[config.mk]
export PLATFORM = ihp-sg13g2
export DESIGN_NAME = instr_scheduler
export DESIGN_NICKNAME = d
export VERILOG_FILES = /design/src/rtl/instr_pkg.sv /design/src/rtl/rr_arbiter.sv /design/src/rtl/instr_scheduler.sv
export SDC_FILE = /design/constraint.sdc
export NUM_CORES = 2
export LEC_CHECK = 0
export ABC_CLOCK_PERIOD_IN_PS = 3300
export BUFFER_PORTS_ARGS = -buffer_cell sg13g2_buf_2
export CAP_MARGIN = 10
export CORE_AREA = 18 18 463 466
export DETAILED_ROUTE_END_ITERATION = 6
export DIE_AREA = 0 0 481 484
export MAX_ROUTING_LAYER = Metal4
export SYNTH_ARGS = -nofsm -noshare
export SYNTH_HDL_FRONTEND = slang
export SYNTH_SLANG_ARGS = --single-unit
[constraint.sdc]
create_clock -name clk -period 3.3 [get_ports clk]
set_input_delay 0.165 -clock clk [delete_from_list [all_inputs] [get_ports clk]]
set_output_delay 0.165 -clock clk [all_outputs]
set_load 0.02 [all_outputs]
[src/rtl/instr_pkg.sv]
// Shared instruction-slot definitions for the scheduler and the instruction decoder.
package instr_pkg;

  localparam int unsigned SLOT_W         = 32;
  localparam int unsigned SLOTS_PER_BEAT = 16;
  localparam int unsigned BEAT_W         = SLOT_W * SLOTS_PER_BEAT;

  localparam int unsigned BG_W   = 2;
  localparam int unsigned BANK_W = 2;
  localparam int unsigned ROW_W  = 17;

  localparam logic [2:0] OP_NOP = 3'd0;
  localparam logic [2:0] OP_PRE = 3'd1;
  localparam logic [2:0] OP_ACT = 3'd2;
  localparam logic [2:0] OP_RD  = 3'd3;
  localparam logic [2:0] OP_WR  = 3'd4;

  localparam int unsigned OP_LSB   = 0;
  localparam int unsigned BANK_LSB = 3;
  localparam int unsigned BG_LSB   = BANK_LSB + BANK_W;
  localparam int unsigned ADDR_LSB = BG_LSB + BG_W;

  // Pack one command into a slot; undefined opcodes become NOP, unused upper bits stay zero.
  function automatic logic [SLOT_W-1:0] encode_slot(
    input logic [2:0]        op,
    input logic [BG_W-1:0]   bg,
    input logic [BANK_W-1:0] bank,
    input logic [ROW_W-1:0]  addr
  );
    logic [SLOT_W-1:0] s;
    s = '0;
    case (op)
      OP_NOP, OP_PRE, OP_ACT, OP_RD, OP_WR: s[OP_LSB +: 3] = op;
      default:                              s[OP_LSB +: 3] = OP_NOP;
    endcase
    s[BANK_LSB +: BANK_W] = bank;
    s[BG_LSB +: BG_W]     = bg;
    s[ADDR_LSB +: ROW_W]  = addr;
    return s;
  endfunction

endpackage

[src/rtl/rr_arbiter.sv]
// Round-robin arbiter: search begins one past ptr and wraps.
// Ports: req (request vector), ptr (last winner), en (allow grant),
//        grant (one-hot, zero when !en), grant_idx (winner index, valid when |req).
module rr_arbiter #(
  parameter int unsigned NUM_REQ = 2,
  localparam int unsigned IDX_W  = (NUM_REQ > 1) ? $clog2(NUM_REQ) : 1
) (
  input  logic [NUM_REQ-1:0] req,
  input  logic [IDX_W-1:0]   ptr,
  input  logic               en,
  output logic [NUM_REQ-1:0] grant,
  output logic [IDX_W-1:0]   grant_idx
);

  logic        found;
  int unsigned idx;

  // First requester after ptr in circular order wins.
  always_comb begin
    grant     = '0;
    grant_idx = '0;
    found     = 1'b0;
    idx       = 0;
    for (int unsigned i = 1; i <= NUM_REQ; i++) begin
      idx = (32'(ptr) + i) % NUM_REQ;
      if (!found && req[idx]) begin
        found     = 1'b1;
        grant_idx = IDX_W'(idx);
      end
    end
    if (en && found) grant[grant_idx] = 1'b1;
  end

endmodule

[src/rtl/instr_scheduler.sv]
// Arbitrates DDR4 command requesters and packs commands into 512-bit AXI4-Stream beats
// (16 x 32-bit slots, slot 0 first), inserting per-command NOP gaps and padding
// partial beats on idle timeout or flush.
// Ports: clk, rst_n (async active-low); req_valid/req_ready per requester with packed
//        req_op/req_bg/req_bank/req_addr/req_gap fields; flush pulse;
//        M_AXIS_TDATA/TVALID/TREADY output stream; busy; beat_count (transfers, wraps).
module instr_scheduler
  import instr_pkg::*;
#(
  parameter int unsigned NUM_REQ       = 2,
  parameter int unsigned BG_WIDTH      = 2,
  parameter int unsigned BANK_WIDTH    = 2,
  parameter int unsigned COL_WIDTH     = 10,
  parameter int unsigned ROW_WIDTH     = 17,
  parameter int unsigned FLUSH_TIMEOUT = 16
) (
  input  logic                          clk,
  input  logic                          rst_n,
  input  logic [NUM_REQ-1:0]            req_valid,
  output logic [NUM_REQ-1:0]            req_ready,
  input  logic [3*NUM_REQ-1:0]          req_op,
  input  logic [BG_WIDTH*NUM_REQ-1:0]   req_bg,
  input  logic [BANK_WIDTH*NUM_REQ-1:0] req_bank,
  input  logic [ROW_WIDTH*NUM_REQ-1:0]  req_addr,
  input  logic [4*NUM_REQ-1:0]          req_gap,
  input  logic                          flush,
  output logic [BEAT_W-1:0]             M_AXIS_TDATA,
  output logic                          M_AXIS_TVALID,
  input  logic                          M_AXIS_TREADY,
  output logic                          busy,
  output logic [31:0]                   beat_count
);

  localparam int unsigned IDX_W  = (NUM_REQ > 1) ? $clog2(NUM_REQ) : 1;
  localparam int unsigned TMR_W  = $clog2(FLUSH_TIMEOUT + 1);
  localparam logic [3:0]  LAST_SLOT = 4'(SLOTS_PER_BEAT - 1);

  // Field widths must match the shared slot layout.
  if (BG_WIDTH != BG_W || BANK_WIDTH != BANK_W || ROW_WIDTH != ROW_W ||
      COL_WIDTH > ROW_WIDTH || FLUSH_TIMEOUT < 1) begin : g_param_check
    $error("instr_scheduler: unsupported parameter set");
  end

  logic [3:0]        slot_idx, slot_nxt;
  logic [3:0]        gap_cnt, gap_nxt;
  logic [IDX_W-1:0]  rr_ptr, rr_nxt;
  logic [TMR_W-1:0]  timer, timer_nxt;
  logic              flush_pend, pend_nxt;
  logic [BEAT_W-1:0] asm_q, asm_nxt, asm_wr;
  logic [BEAT_W-1:0] out_data, out_data_nxt;
  logic              out_valid, out_valid_nxt;
  logic [31:0]       beat_cnt_nxt;
  logic              busy_nxt;

  logic              can_commit, slot_write_ok, flush_req;
  logic              arb_en, do_write;
  logic [SLOT_W-1:0] slot_val, win_slot;
  logic [IDX_W-1:0]  gnt_idx;
  logic [2:0]        win_op;
  logic [3:0]        win_gap;
  logic [BG_WIDTH-1:0]   win_bg;
  logic [BANK_WIDTH-1:0] win_bank;
  logic [ROW_WIDTH-1:0]  win_addr;

  rr_arbiter #(.NUM_REQ(NUM_REQ)) u_arb (
    .req       (req_valid),
    .ptr       (rr_ptr),
    .en        (arb_en),
    .grant     (req_ready),
    .grant_idx (gnt_idx)
  );

  assign win_op   = req_op[gnt_idx*3 +: 3];
  assign win_gap  = req_gap[gnt_idx*4 +: 4];
  assign win_bg   = req_bg[gnt_idx*BG_WIDTH +: BG_WIDTH];
  assign win_bank = req_bank[gnt_idx*BANK_WIDTH +: BANK_WIDTH];
  assign win_addr = req_addr[gnt_idx*ROW_WIDTH +: ROW_WIDTH];
  assign win_slot = encode_slot(win_op, BG_W'(win_bg), BANK_W'(win_bank), ROW_W'(win_addr));

  assign can_commit    = !out_valid || M_AXIS_TREADY;
  assign slot_write_ok = (slot_idx != LAST_SLOT) || can_commit;
  // Flush only means anything with a partial beat; a pending one survives until committed.
  assign flush_req     = (slot_idx != 4'd0) &&
                         (flush_pend || flush || (timer == TMR_W'(FLUSH_TIMEOUT)));

  // Slot write / commit / handshake next-state.
  always_comb begin
    slot_nxt      = slot_idx;
    gap_nxt       = gap_cnt;
    rr_nxt        = rr_ptr;
    asm_nxt       = asm_q;
    asm_wr        = asm_q;
    out_data_nxt  = out_data;
    out_valid_nxt = out_valid;
    beat_cnt_nxt  = beat_count;
    arb_en        = 1'b0;
    do_write      = 1'b0;
    slot_val      = '0;
    pend_nxt      = flush_req;
    timer_nxt     = '0;

    if (slot_idx != 4'd0 && gap_cnt == 4'd0 && !(|req_valid)) timer_nxt = timer + 1'b1;

    if (out_valid && M_AXIS_TREADY) begin
      out_valid_nxt = 1'b0;
      beat_cnt_nxt  = beat_count + 32'd1;
    end

    // Gap NOPs first; a flush seen meanwhile stays pending through pend_nxt.
    if (gap_cnt != 4'd0) begin
      if (slot_write_ok) begin
        do_write = 1'b1;
        gap_nxt  = gap_cnt - 4'd1;
      end
    end else if (flush_req) begin
      timer_nxt = '0;
      if (can_commit) begin
        out_data_nxt  = asm_q;
        out_valid_nxt = 1'b1;
        asm_nxt       = '0;
        slot_nxt      = '0;
        pend_nxt      = 1'b0;
      end
    end else if ((|req_valid) && slot_write_ok && rst_n) begin
      arb_en   = 1'b1;
      do_write = 1'b1;
      slot_val = win_slot;
      gap_nxt  = win_gap;
      rr_nxt   = gnt_idx;
    end

    if (do_write) begin
      asm_wr[int'(slot_idx)*SLOT_W +: SLOT_W] = slot_val;
      if (slot_idx == LAST_SLOT) begin
        out_data_nxt  = asm_wr;
        out_valid_nxt = 1'b1;
        asm_nxt       = '0;
        slot_nxt      = '0;
      end else begin
        asm_nxt  = asm_wr;
        slot_nxt = slot_idx + 4'd1;
      end
    end

    busy_nxt = (slot_nxt != 4'd0) || out_valid_nxt || (gap_nxt != 4'd0);
  end

  // State and output registers.
  always_ff @(posedge clk or negedge rst_n) begin
    if (!rst_n) begin
      slot_idx   <= '0;
      gap_cnt    <= '0;
      rr_ptr     <= '0;
      timer      <= '0;
      flush_pend <= 1'b0;
      asm_q      <= '0;
      out_data   <= '0;
      out_valid  <= 1'b0;
      beat_count <= '0;
      busy       <= 1'b0;
    end else begin
      slot_idx   <= slot_nxt;
      gap_cnt    <= gap_nxt;
      rr_ptr     <= rr_nxt;
      timer      <= timer_nxt;
      flush_pend <= pend_nxt;
      asm_q      <= asm_nxt;
      out_data   <= out_data_nxt;
      out_valid  <= out_valid_nxt;
      beat_count <= beat_cnt_nxt;
      busy       <= busy_nxt;
    end
  end

  assign M_AXIS_TDATA  = out_data;
  assign M_AXIS_TVALID = out_valid;

endmodule

==> impl_metrics.csv <==
group,metric,value,unit
critical_path,end_kind,"flop",
power_and_ir_drop,ir_drop,7100,uV
global_routing,grt_pass1_wl,260.5,mm
sta,slew_headroom,0.5701,
critical_path,r2r_cells,9,
synth,synth_nets,3252,
power_and_ir_drop,powerDensity,414.0,nW/um2
floorplanning,tapCellCount,0,
finish,nets,4237,
worst_hold_path,hold_path_class,"input port to flop",
detailed_routing,drc_errors,0,
sta,hold_slack,0.1410,ns
clocking,ctsHtreeMaxLevel,5,
sta,hold_viol_final,0,
critical_path,critPathRequiredTime,3.59,ns
detailed_routing,metal3_length,86.90,mm
detailed_routing,metal2_length,95.00,mm
global_routing,track_usage,0.1377,
global_routing,grt_pass1_vias,29804,
clocking,clk_latency,0.42,ns
critical_path,arrival,3.06,ns
sta,post-route-period-util,0.8374,
clocking,clkTransAtPathRegs,0.02,ns
sta,drv_fanout,1,
critical_path,path_class,"flop to flop",
detailed_routing,totalWireLength,185.3,mm
sta,rsz0062_at_grt,"false",
detailed_routing,metal4_length,3.354,mm
critical_path,critPathLaunch,"slot_idx[3]",
run,drv_cap,0,
sta,clock_skew,0.01902,ns
critical_path,slowest_delay,0.84,ns
finish,syn_to_final_growth,17.58,%
sta,setup_violations,0,
synth,synth.distinct_cells,35,
critical_path,cp_max_fo,8,
sta,tightest_slew,1.078,ns
placement,numPortBuffers,609,
global_routing,antenna_found_initial,0,
critical_path,rr_startpoint,"slot_idx[3]",
global_routing,grt_max_degree,17,
synth,ys_warn_count,1,
outcome,outcome,"finished, violations left",
clocking,cts_buffers,184,
critical_path,crit_path_end,"M_AXIS_TDATA[295]",
detailed_routing,ant_nets,0,
sta,setup_tns,0,ns
detailed_routing,drtPass1Iterations,5,
floorplanning,ioPinCount,610,
placement,dp_hpwl,144.7,mm
floorplanning,coreArea,198300,um2
detailed_routing,wl_per_cell,44.30,um
critical_path,r2r_slack,0.54,ns
floorplanning,die_area,232800,um2
power_and_ir_drop,totalPowerFinal,38340,uW
synth,synthCells,3190,
finish,final_layout_size_suffix_gt1_frac,0.2140,
detailed_routing,vias_per_cell,6.549,
placement,gp_congestion,0.6972,
synth,ys_ff_latch,1073,
floorplanning,row_count,118,
detailed_routing,vias,27388,
clocking,cts.sinks,1073,
critical_path,cp_slowest_cell,"o21ai_1",
detailed_routing,drt_iter0_drc,1362,
critical_path,path_cells,"buf_1 > or4_1 > o21ai_1 > nor3_1 > o21ai_1 > buf_4 > buf_2 > buf_1 > mux2_1",
floorplanning,die_w,481,um
clocking,ctsHoldBuffers,1,
sta,setup_slack,0.5364,ns
placement,dp_cells,3988,
clocking,cts_buffer_depth,4,
clocking,cts_tree,"built",
clocking,cts_resized,0,
floorplanning,die_h,484,um
synth,syn_avg_cell_area,24.69,um2
clocking,cts-root-buf,"buf_16",
critical_path,rr_endpoint,"M_AXIS_TDATA[295]",
sta,max_freq,361.9,MHz
power_and_ir_drop,p_leak,7.322,uW
placement,dp_slack,0.4145,ns
finish,instances_no_fill,4182,
critical_path,startpoint_type,"flop",
synth,syn_area,78770,um2
clocking,post_cts.repair.setup_buffers,0,
global_routing,overflow,0,
floorplanning,start_util,0.3973,
sta,drv_slew,0,
outcome,violations,"fanout limit",
sta,period_needed,2.764,ns
synth,yosysSeqAreaShare,0.6673,
finish,diodes,0,
[cell usage after synthesis]
master / number / share of area
xor2_1: 11 / 0.0020
or4_1: 3 / 0.00055
mux2_1: 493 / 0.11
nor3_2: 3 / 0.00062
nand2b_1: 8 / 0.00092
a21oi_2: 2 / 0.00037
nand3_1: 24 / 0.0028
or2_1: 10 / 0.0012
buf_1: 49 / 0.0045
buf_4: 71 / 0.013
nand3b_1: 1 / 0.00016
nand2_1: 127 / 0.012
nor2_2: 5 / 0.00069
a21o_1: 332 / 0.054
and4_1: 4 / 0.00074
nor4_2: 3 / 0.00083
and3_1: 8 / 0.0013
or3_1: 17 / 0.0027
nor2b_1: 47 / 0.0054
nor2_1: 235 / 0.022
buf_2: 86 / 0.0099
a221oi_1: 3 / 0.00055
a21oi_1: 35 / 0.0040
buf_8: 80 / 0.024
dfrbpq_1: 1073 / 0.67
and2_1: 172 / 0.020
nor4_1: 4 / 0.00055
nand4_1: 9 / 0.0012
nand2_2: 2 / 0.00028
inv_1: 28 / 0.0019
buf_16: 3 / 0.0017
o21ai_1: 99 / 0.011
nor3_1: 88 / 0.010
xnor2_1: 28 / 0.0052
a22oi_1: 27 / 0.0037
[logic make-up (layout without fill, tap and decap cells)]
kind of cell	count (synthesis)	after routing	share of synthesized area
xor+xnor	39	39	0.007186
simple gates	770	770	0.08324
mux	493	493	0.1136
buf+inv	317	1309	0.05512
compound gates	498	498	0.07360
flops	1073	1073	0.6673
[registers in the layout, summed over array words and instances, names as in the netlist]
register       count
M_AXIS_TDATA     512
timer              5
busy               1
flush_pend         1
slot_idx           4
gap_cnt            4
M_AXIS_TVALID      1
rr_ptr             1
asm_q            512
beat_count        32
[per-layer routing]
layer / vias up / GRT usage / part of all wire
Metal5: - / - / 0
Metal4: 0 / 0.002169 / 0.018
Metal3: 357 / 0.1705 / 0.47
Metal2: 13326 / 0.2331 / 0.51
Metal1: 13705 / - / -
[final cells by class]
| cell class | instances | area (um2) |
|---|---|---|
| timing repair buffer | 1088 | 9322 |
| multi-input combinational | 1800 | 21870 |
| clock inverter | 1 | 7.258 |
| fill | 10789 | 105600 |
| clock buffer | 192 | 8709 |
| sequential | 1073 | 52570 |
| inverter | 28 | 152.4 |
[worst min-delay path by stage]
stage                     from         end  slack, ns  cells after the start
global placement    asm_q[441]  asm_q[441]       0.26                      1
CTS                 req_gap[7]  gap_cnt[3]       0.05                      3
floorplan           asm_q[120]  asm_q[120]       0.25                      1
finish              req_gap[7]  gap_cnt[3]       0.14                      3
detailed placement  asm_q[285]  asm_q[285]       0.27                      1
global route        req_gap[7]  gap_cnt[3]       0.05                      3
[power by group]
| group | switching (uW) | internal (uW) |
|---|---|---|
| clock | 4080 | 8460 |
| sequential | 351 | 18800 |
| combinational | 3930 | 2750 |
[worst max-delay path: cells and delay by family (launching register included)]
| kind | cells | cell delay, ns |
|---|---|---|
| flip-flops | 1 | 0.21 |
| AO/OA/AOI/OAI | 2 | 0.97 |
| AND/OR/NAND/NOR | 2 | 0.36 |
| multiplexers | 1 | 0.21 |
| buffers and inverters | 4 | 0.88 |
[stage by stage]
step           instance area, um2    util
2_1_floorplan               78770       -
3_5_place_dp                83890  0.4231
3_3_place_gp                83890  0.4231
5_1_grt                     92620  0.4672
4_1_cts                     92620  0.4672
6_report                    92620  0.4672
[cells in the final DEF, fill, tap and decap left out, drive strengths merged, types with 4 or more instances in the layout]
master / instances
nand3: 24
nand4: 9
nor3: 91
mux2: 493
a21oi: 37
inv: 29
o21ai: 99
nor2b: 47
and3: 8
or2: 10
nand2b: 8
dfrbpq: 1073
and4: 4
nand2: 129
a21o: 332
buf: 1279
or3: 17
nor2: 240
xor2: 11
nor4: 7
and2: 172
xnor2: 28
a22oi: 27
Note: power is estimated with default switching activity, not from simulation.
